===== config.mk =====
export PLATFORM = asap7
export DESIGN_NAME = instr_loader
export DESIGN_NICKNAME = d
export VERILOG_FILES = /design/src/rtl/instr_loader_pkg.sv /design/src/rtl/instr_loader_byte_assembler.sv /design/src/rtl/instr_loader.sv
export SDC_FILE = /design/constraint.sdc
export NUM_CORES = 1
export LEC_CHECK = 0
export ABC_CLOCK_PERIOD_IN_PS = 285
export BUFFER_PORTS_ARGS = -buffer_cell BUFx2_ASAP7_75t_R
export CAP_MARGIN = 20
export CORE_MARGIN = 1
export CORE_UTILIZATION = 45
export CORNER = TC
export DETAILED_ROUTE_END_ITERATION = 6
export GPL_TIMING_DRIVEN = 0
export PLACE_DENSITY_LB_ADDON = 0.3
export SLEW_MARGIN = 20
export SYNTH_ARGS = -nofsm -noshare
export SYNTH_HDL_FRONTEND = slang
export SYNTH_SLANG_ARGS = --single-unit
export TNS_END_PERCENT = 1

===== constraint.sdc =====
# times in ps, capacitances in fF
create_clock -name i_clk -period 285 [get_ports i_clk]
set_clock_uncertainty 20 [all_clocks]
set_input_delay 0 -clock i_clk [delete_from_list [all_inputs] [get_ports i_clk]]
set_output_delay 0 -clock i_clk [all_outputs]
set_load 3 [all_outputs]

===== src/rtl/instr_loader_pkg.sv =====
// Shared definitions for the instruction loader: FSM state encoding and the
// default end-of-program marker.
package instr_loader_pkg;

  // CHECK is only entered when the checksum feature is built in.
  typedef enum logic [2:0] {
    StIdle  = 3'd0,
    StRecv  = 3'd1,
    StWrite = 3'd2,
    StCheck = 3'd3,
    StDone  = 3'd4
  } loader_state_e;

  localparam logic [31:0] HaltWordDefault = 32'hFFFF_FFFF;

endpackage


===== src/rtl/instr_loader_byte_assembler.sv =====
// Byte-to-word assembler for the instruction loader.
// Collects four accepted bytes big-endian (first byte ends up in the MSBs) and
// flags the cycle in which the fourth byte is accepted.
// Ports:
//   clk_i        clock
//   rst_i        synchronous active-high reset
//   clear_i      restart assembly (byte index and word cleared)
//   accept_i     a byte is transferred this cycle
//   byte_i       the transferred byte
//   word_o       assembled word (shift register contents)
//   word_valid_o fourth byte of a word is being accepted this cycle
module instr_loader_byte_assembler #(
  parameter int unsigned ByteWidth = 8,
  parameter int unsigned DataWidth = 32
) (
  input  logic                 clk_i,
  input  logic                 rst_i,
  input  logic                 clear_i,
  input  logic                 accept_i,
  input  logic [ByteWidth-1:0] byte_i,
  output logic [DataWidth-1:0] word_o,
  output logic                 word_valid_o
);

  logic [1:0]           idx_q, idx_d;
  logic [DataWidth-1:0] word_q, word_d;

  always_comb begin
    idx_d  = idx_q;
    word_d = word_q;
    if (clear_i) begin
      idx_d  = '0;
      word_d = '0;
    end else if (accept_i) begin
      // Index wraps 3 -> 0 so the next word starts cleanly.
      idx_d  = idx_q + 2'd1;
      word_d = {word_q[DataWidth-ByteWidth-1:0], byte_i};
    end
  end

  always_ff @(posedge clk_i) begin
    if (rst_i) begin
      idx_q  <= '0;
      word_q <= '0;
    end else begin
      idx_q  <= idx_d;
      word_q <= word_d;
    end
  end

  assign word_o       = word_q;
  assign word_valid_o = accept_i && !clear_i && (idx_q == 2'd3);

endmodule


===== src/rtl/instr_loader.sv =====
// Instruction-memory loader: turns a valid/ready byte stream into 32-bit
// writes at byte addresses 0, 4, 8, ... until the halt word has been written.
// Optional feature macro: LOADER_CHECKSUM_EN adds a running XOR of all
// accepted bytes and a trailing checksum byte checked in the CHECK state.
// Ports:
//   i_clk, i_reset     clock, synchronous active-high reset
//   i_start            begin a load (honoured in IDLE or DONE only)
//   i_rx_data/valid    incoming byte stream; o_rx_ready is the accept side
//   o_imem_we/addr/wdata  instruction-memory write port
//   o_busy             load in progress
//   o_done             load finished (sticky until next start)
//   o_overflow         program exceeded MaxWords (sticky)
//   o_chk_err          checksum mismatch (sticky; 0 without the feature)
//   o_word_count       words written during this load
module instr_loader
  import instr_loader_pkg::*;
#(
  parameter int unsigned          ByteWidth = 8,
  parameter int unsigned          DataWidth = 32,
  parameter int unsigned          AddrWidth = 32,
  parameter int unsigned          MaxWords  = 256,
  parameter logic [DataWidth-1:0] HaltWord  = HaltWordDefault
) (
  input  logic                 i_clk,
  input  logic                 i_reset,
  input  logic                 i_start,
  input  logic [ByteWidth-1:0] i_rx_data,
  input  logic                 i_rx_valid,
  output logic                 o_rx_ready,
  output logic                 o_imem_we,
  output logic [AddrWidth-1:0] o_imem_addr,
  output logic [DataWidth-1:0] o_imem_wdata,
  output logic                 o_busy,
  output logic                 o_done,
  output logic                 o_overflow,
  output logic                 o_chk_err,
  output logic [AddrWidth-1:0] o_word_count
);

  loader_state_e state_q, state_d;

  logic [AddrWidth-1:0] addr_q, addr_d;
  logic [AddrWidth-1:0] count_q, count_d;
  logic                 ovf_q, ovf_d;
  logic [AddrWidth-1:0] addr_plus_four;

  logic accept;
  logic start_ok;
  logic asm_accept;
  logic word_done;
  logic full;
  logic is_halt;

  assign accept     = i_rx_valid && o_rx_ready;
  assign start_ok   = i_start && ((state_q == StIdle) || (state_q == StDone));
  assign asm_accept = accept && (state_q == StRecv);
  assign full       = (count_q == AddrWidth'(MaxWords));
  assign is_halt    = (o_imem_wdata == HaltWord);

  // adder_four: next word address, wraps modulo 2^AddrWidth.
  assign addr_plus_four = addr_q + AddrWidth'(4);

  instr_loader_byte_assembler #(
    .ByteWidth(ByteWidth),
    .DataWidth(DataWidth)
  ) u_byte_assembler (
    .clk_i       (i_clk),
    .rst_i       (i_reset),
    .clear_i     (start_ok),
    .accept_i    (asm_accept),
    .byte_i      (i_rx_data),
    .word_o      (o_imem_wdata),
    .word_valid_o(word_done)
  );

  // State register
  always_ff @(posedge i_clk) begin
    if (i_reset) begin
      state_q <= StIdle;
    end else begin
      state_q <= state_d;
    end
  end

  // Next-state logic
  always_comb begin
    state_d = state_q;
    unique case (state_q)
      StIdle, StDone: begin
        if (i_start) state_d = StRecv;
      end
      StRecv: begin
        // A completed word that does not fit is dropped and ends the load.
        if (word_done) state_d = full ? StDone : StWrite;
      end
      StWrite: begin
        if (is_halt) begin
`ifdef LOADER_CHECKSUM_EN
          state_d = StCheck;
`else
          state_d = StDone;
`endif
        end else begin
          state_d = StRecv;
        end
      end
`ifdef LOADER_CHECKSUM_EN
      StCheck: begin
        if (accept) state_d = StDone;
      end
`endif
      default: state_d = StIdle;
    endcase
  end

  // Output decode
  always_comb begin
    o_rx_ready = 1'b0;
    o_imem_we  = 1'b0;
    o_busy     = 1'b0;
    o_done     = 1'b0;
    unique case (state_q)
      StRecv: begin
        o_rx_ready = 1'b1;
        o_busy     = 1'b1;
      end
      StWrite: begin
        o_imem_we = 1'b1;
        o_busy    = 1'b1;
      end
`ifdef LOADER_CHECKSUM_EN
      StCheck: begin
        o_rx_ready = 1'b1;
        o_busy     = 1'b1;
      end
`endif
      StDone:  o_done = 1'b1;
      default: ;
    endcase
  end

  // Address, word count and overflow flag
  always_comb begin
    addr_d  = addr_q;
    count_d = count_q;
    ovf_d   = ovf_q;
    if (start_ok) begin
      addr_d  = '0;
      count_d = '0;
      ovf_d   = 1'b0;
    end else if (state_q == StWrite) begin
      addr_d  = addr_plus_four;
      count_d = count_q + AddrWidth'(1);
    end else if ((state_q == StRecv) && word_done && full) begin
      ovf_d = 1'b1;
    end
  end

  always_ff @(posedge i_clk) begin
    if (i_reset) begin
      addr_q  <= '0;
      count_q <= '0;
      ovf_q   <= 1'b0;
    end else begin
      addr_q  <= addr_d;
      count_q <= count_d;
      ovf_q   <= ovf_d;
    end
  end

  assign o_imem_addr  = addr_q;
  assign o_word_count = count_q;
  assign o_overflow   = ovf_q;

`ifdef LOADER_CHECKSUM_EN
  logic [ByteWidth-1:0] xor_q, xor_d;
  logic                 chk_err_q, chk_err_d;

  always_comb begin
    xor_d     = xor_q;
    chk_err_d = chk_err_q;
    if (start_ok) begin
      xor_d     = '0;
      chk_err_d = 1'b0;
    end else if (asm_accept) begin
      xor_d = xor_q ^ i_rx_data;
    end else if ((state_q == StCheck) && accept) begin
      chk_err_d = (i_rx_data != xor_q);
    end
  end

  always_ff @(posedge i_clk) begin
    if (i_reset) begin
      xor_q     <= '0;
      chk_err_q <= 1'b0;
    end else begin
      xor_q     <= xor_d;
      chk_err_q <= chk_err_d;
    end
  end

  assign o_chk_err = chk_err_q;
`else
  assign o_chk_err = 1'b0;
`endif

endmodule


* Word level (Yosys, flattened, before mapping)
Cells that the tools add are included.
** Storage, ports and cells
- Input bits :: 12
- Output and inout port bits :: 102
- Logic and storage cells :: 42
- Flip-flop bits (word level) :: 102
** Cells by class
- Add/subtract/negate cells :: 3
- Equal/unequal tests :: 8
- Muxes and demuxes :: 9
- Bitwise gates (word level) :: 1
- Reductions and logical operators :: 15
** Operators with widths (number)
- 32-bit by 1-bit adder with 32-bit output, second input constant :: 1
- 32-bit by 3-bit adder with 32-bit output, second input constant :: 1
- 32-bit equality test, second input constant :: 1
- 32-bit by 9-bit equality test with 1-bit output, second input constant :: 1
- 3-bit two-way mux :: 4
- 3-bit one-hot mux with 3 select lines :: 1
- 1-bit logical AND :: 7
- 2-bit OR reduction :: 3
- 1-bit two-way mux :: 4
- 2-bit inequality test, second input constant :: 2
- 2-bit AND reduction :: 2
- 3-bit by 1-bit equality test with 1-bit output, second input constant :: 1
- 3-bit by 2-bit equality test with 1-bit output, second input constant :: 1
- 3-bit equality test, second input constant :: 1
- 3-bit zero test :: 1
- 2-bit by 1-bit adder with 2-bit output, second input constant :: 1
- 2-bit equality test, second input constant :: 1
- 1-bit zero test :: 1
- 1-bit logical OR :: 1
- 1-bit inverter :: 1

* Logic depth before layout (Yosys ltp)
- Depth after elaboration :: 9
- Gate-level depth with buffers :: 7
- Mapped depth without buffers :: 5

* Hierarchy
Synthesis repeated with hierarchy kept, for this count alone.
** Unflattened totals
- Cell total of the unflattened synthesis :: 575
- Area total of the unflattened synthesis :: 71.704 um2
** Modules (own cells, without submodules)
- instr_loader :: times used 1, area an instance 51.992 um2, cells an instance 425, seq. area each 19.246 um2
- instr_loader_byte_assembler :: times used 1, area an instance 19.712 um2, cells an instance 150, seq. area each 9.914 um2

* Worst setup path before layout
Ideal clock, no wire load.
- Kind :: reg-to-reg
- Start point :: register addr_q[5] (netlist: o_imem_addr[5])
- End point :: register addr_q[26] (netlist: o_imem_addr[26])
- Period minus slack after synthesis :: 329.3 ps
- Buffers on the path :: 1
- Setup time :: 20.2 ps
- Required time :: 244.8 ps
- Stages on the path, launching flop included :: 7
- Setup slack :: -44.3 ps
- Data arrival time :: 289.2 ps
- Cell sequence :: DFFHQNx1 OR5x1 BUFx3 OR5x1 OR4x1 OAI21x1 AND3x2
** Between the ends
- Longest elaborated chain between the ends :: 1
** RTL lines
- start: declaration :: RTL line instr_loader.sv:42 : logic [AddrWidth-1:0] addr_q, addr_d;
- start signal: assignment :: RTL line instr_loader.sv:165 : addr_q <= addr_d;
- 32-bit by 3-bit adder with 32-bit output :: RTL line instr_loader.sv:61 : assign addr_plus_four = addr_q + AddrWidth'(4);
No other way between the ends.
A chain may end at the register's enable or synchronous reset.

* Worst setup path in the final report
- Start point :: register count_q[11] (netlist: o_word_count[11])
- End point :: register count_q[28] (netlist: o_word_count[28])
** Between the ends
- Longest elaborated chain between the ends :: 1
** RTL lines
- start: declaration :: RTL line instr_loader.sv:43 : logic [AddrWidth-1:0] count_q, count_d;
- start signal: assignment :: RTL line instr_loader.sv:166 : count_q <= count_d;
- 32-bit by 1-bit adder with 32-bit output :: RTL line instr_loader.sv:153 : count_d = count_q + AddrWidth'(1);
No other way between the ends.

==> results.cfg <==
[status]
status = complete, but fails checks
violations = setup timing

[floorplan]
core-area_um2 = 162
start_util_pct = 45.6
die_w_um = 14.8
die_area_um2 = 219
io_pins = 114
fp.dieH_um = 14.8
rows = 47

[pwr]
swShare_pct = 24.5
power_frac_comb_pct = 9.7
seqPwrFrac_pct = 55.8
max-vdd-ir-drop_uv = 3250
finalPower_uw = 762
power_switching_uw = 187
pwr-share-clk_pct = 34.6
leakage_uw = 0.0979
p_int_uw = 575
p_per_area_mw_per_mm2 = 8180

[cells_and_area]
diodes = 0
fillers = 862
drive_above_1_share_pct = 48.4
syn_to_final_growth_pct = 26.4
fin_area_um2 = 93.2
multiInputGateArea_um2 = 37.8
nets = 794
seq_area_um2 = 29.2

[critical_path]
critPathRequiredTime_ps = 331
path_cells = BUFx6f, OR4x1, OR4x1, OR4x2, OR5x1, AND3x2
critPathArrivalTime_ps = 360
cp_slowest_stage_delay_ps = 62
path_common_cell = OR4x1
end_kind = register
worstPathMaxFanout = 8
cp-start-kind = register
critPathSlowestCell = OR4x2
path_class = reg -> reg

[routing]
via_per_inst = 6.85
firstDrtPassIters = 3
wl_m4_um = 159
wl_per_cell_um = 1.94
drtIter0Drc = 156
wl_m2_um = 617
postRouteAntennaNets = 0
via_count = 6033
drc = 0
m3WireLength_um = 864
totalWireLength_um = 1710

[sta]
hold_violations = 0
slew_headroom_pct = 79.4
rsz0062_at_grt = yes
setup_viol = 44
hold_ws_ps = 2.65
tightest_slew_ps = 65.8
period_share_pct = 110
max_freq_mhz = 3180
period_needed_ps = 314
fin_ws_ps = -29.2
final_max_slew_viol_count = 0

[placement]
gp_congestion = 0.567
dpl.hpwl_um = 1250
post_dp_cell_area_um2 = 84.5
io_buffers = 110

[synthesis]
synth_cell_type_count = 28
ys_seq_area_share_pct = 39.6
synth_xor_xnor_area_share_pct = 6.96
yosys_register_bits = 100
synth.avg_cell_area_um2 = 0.125
synth_cells = 591
syn_area_um2 = 73.7
ys_warn_count = 1
synth_fa_ha_area_share_pct = 0
yosys.area_share.simple_pct = 32.5
synth_comb_area_leader = simple AND/OR/NAND/NOR gates
synth_compound_area_share_pct = 11.0

[clocking]
numCtsBuffers = 9
cts_root_buffer = BUFx4
cts_tree = built
clk_pin_slew_worst_paths_ps = 29
cts_max_level = 3
clockBufferDepth = 2
clock_sinks = 100
insertion_delay_ps = 67

[job]
cap_violations = 0

[global_route]
grtUsageTotal_pct = 9.56
grt_pass1_vias = 5741
grt_pass1_wl_um = 2680
overflow = 0
grt_max_degree = 17

[hold_path]
hold_class = in -> reg
## Yosys cell counts, drive strengths merged
cell type	instances	share of area (%)
INV	106	6.3
DFFHQN	100	40
OR4	48	6.7
OR3	36	4.3
BUF	35	3.6
OA211	35	5.5
AND2	33	3.9
XNOR2	32	7.0
AND3	30	3.7
NAND2	30	3.6
OR2	23	2.7
OR5	21	3.3
NOR2	15	1.8
OAI21	12	1.9
AND5	7	1.1
AND4	6	0.83
AO31	6	1.9
AO21	5	0.59
OA21	5	0.69
NOR3	2	0.44
AOI211	1	0.24
AOI21	1	0.16
NAND3	1	0.22
TIELO	1	0.059
## state kept, by name, indices dropped and copies added (netlist names)
name,flops
state_q,3
o_overflow,1
o_imem_addr,30
o_word_count,32
u_byte_assembler.idx_q,2
u_byte_assembler.word_o,32
## power groups by stage
stage,registers [uW],logic [uW],clock network [uW]
2_1_floorplan,443,44.3,0
3_3_place_gp,443,59.8,0
3_5_place_dp,444,60.4,0
4_1_cts,425,72.3,266
5_1_grt,425,77.3,277
6_report,425,73.7,264
## cells in the final DEF (no fill, tap or decap), drive strengths merged
master and count:
NOR2 15, OAI21 12, NAND3 1, TIELO 3
AO21 5, OR3 36, OR2 23, AND2 33
NAND2 30, DFFHQN 100, INV 110, OR4 48
NOR3 2, AND5 7, OA21 5, AND3 30
OA211 35, AOI21 1, AO31 6, AND4 6
BUF 225, OR5 21, AOI211 1, XNOR2 32
## logic make-up (layout without fill, tap and decap cells)
| group | after synthesis | count (layout) |
|---|---|---|
| xor gates and xnor gates | 32 | 32 |
| buffers and inverters | 141 | 335 |
| other | 1 | 3 |
| AOI/OAI and AO/OA | 65 | 65 |
| and+or+nand+nor | 252 | 252 |
| DFF | 100 | 100 |
## final timing paths
kind / start / to / slack, ps / depth (start not counted)
worst min register to register: o_overflow / o_overflow / 34 / 1
worst min-delay path: i_rx_valid / o_overflow / 3 / 6
worst max-delay path: o_word_count[11] / o_word_count[28] / -29 / 6
worst max register to register: o_word_count[11] / o_word_count[28] / -29 / 6
## critical path: cells and delay by family, from the launching register on
| kind | cells | cell delay (ps) |
|---|---|---|
| and+or+nand+nor | 5 | 213 |
| DFF | 1 | 57 |
| buffers and inverters | 1 | 22 |
## layer usage
metal / vias up / share of wire, % / global-route usage, %
M1: 2381 / - / -
M2: 3183 / 36 / 19.8
M3: 390 / 50 / 20.4
M4: 79 / 9.3 / 2.84
M5: 0 / 4.1 / 3.31
M6: 0 / 0 / 0
M7: - / 0 / 0
## area by class of cell
type                       count  area share, %
inverter                     106           4.99
clock buffer                  12           1.80
multi-input combinational    349           40.6
tap                           94           2.94
timing repair buffer         179           14.5
sequential                   100           31.3
tie                            3          0.141
clock inverter                 4          0.344
buffer                        34           3.35
## timing repair
action                                 CTS  global route
pin swaps                               38            29
setup endpoints to repair               92            77
setup buffers                           16            10
endpoints found under the hold margin   30             0
hold buffers                            43             0
resized for setup                       29            11
gates cloned                             0             0
## per-stage QoR
step	setup TNS, ps	setup WS [ps]	utilization (%)	instances
after global routing	-1054	-36.0	57.6	881
final	-716	-29.2	57.6	881
after floorplan	-898	-44.3	-	593
after detailed placement	-2139	-63.4	52.3	797
after CTS	-755	-36.6	56.9	872
after global placement	-1922	-59.8	52.3	797
No activity file was read; power rests on OpenSTA's default activity.
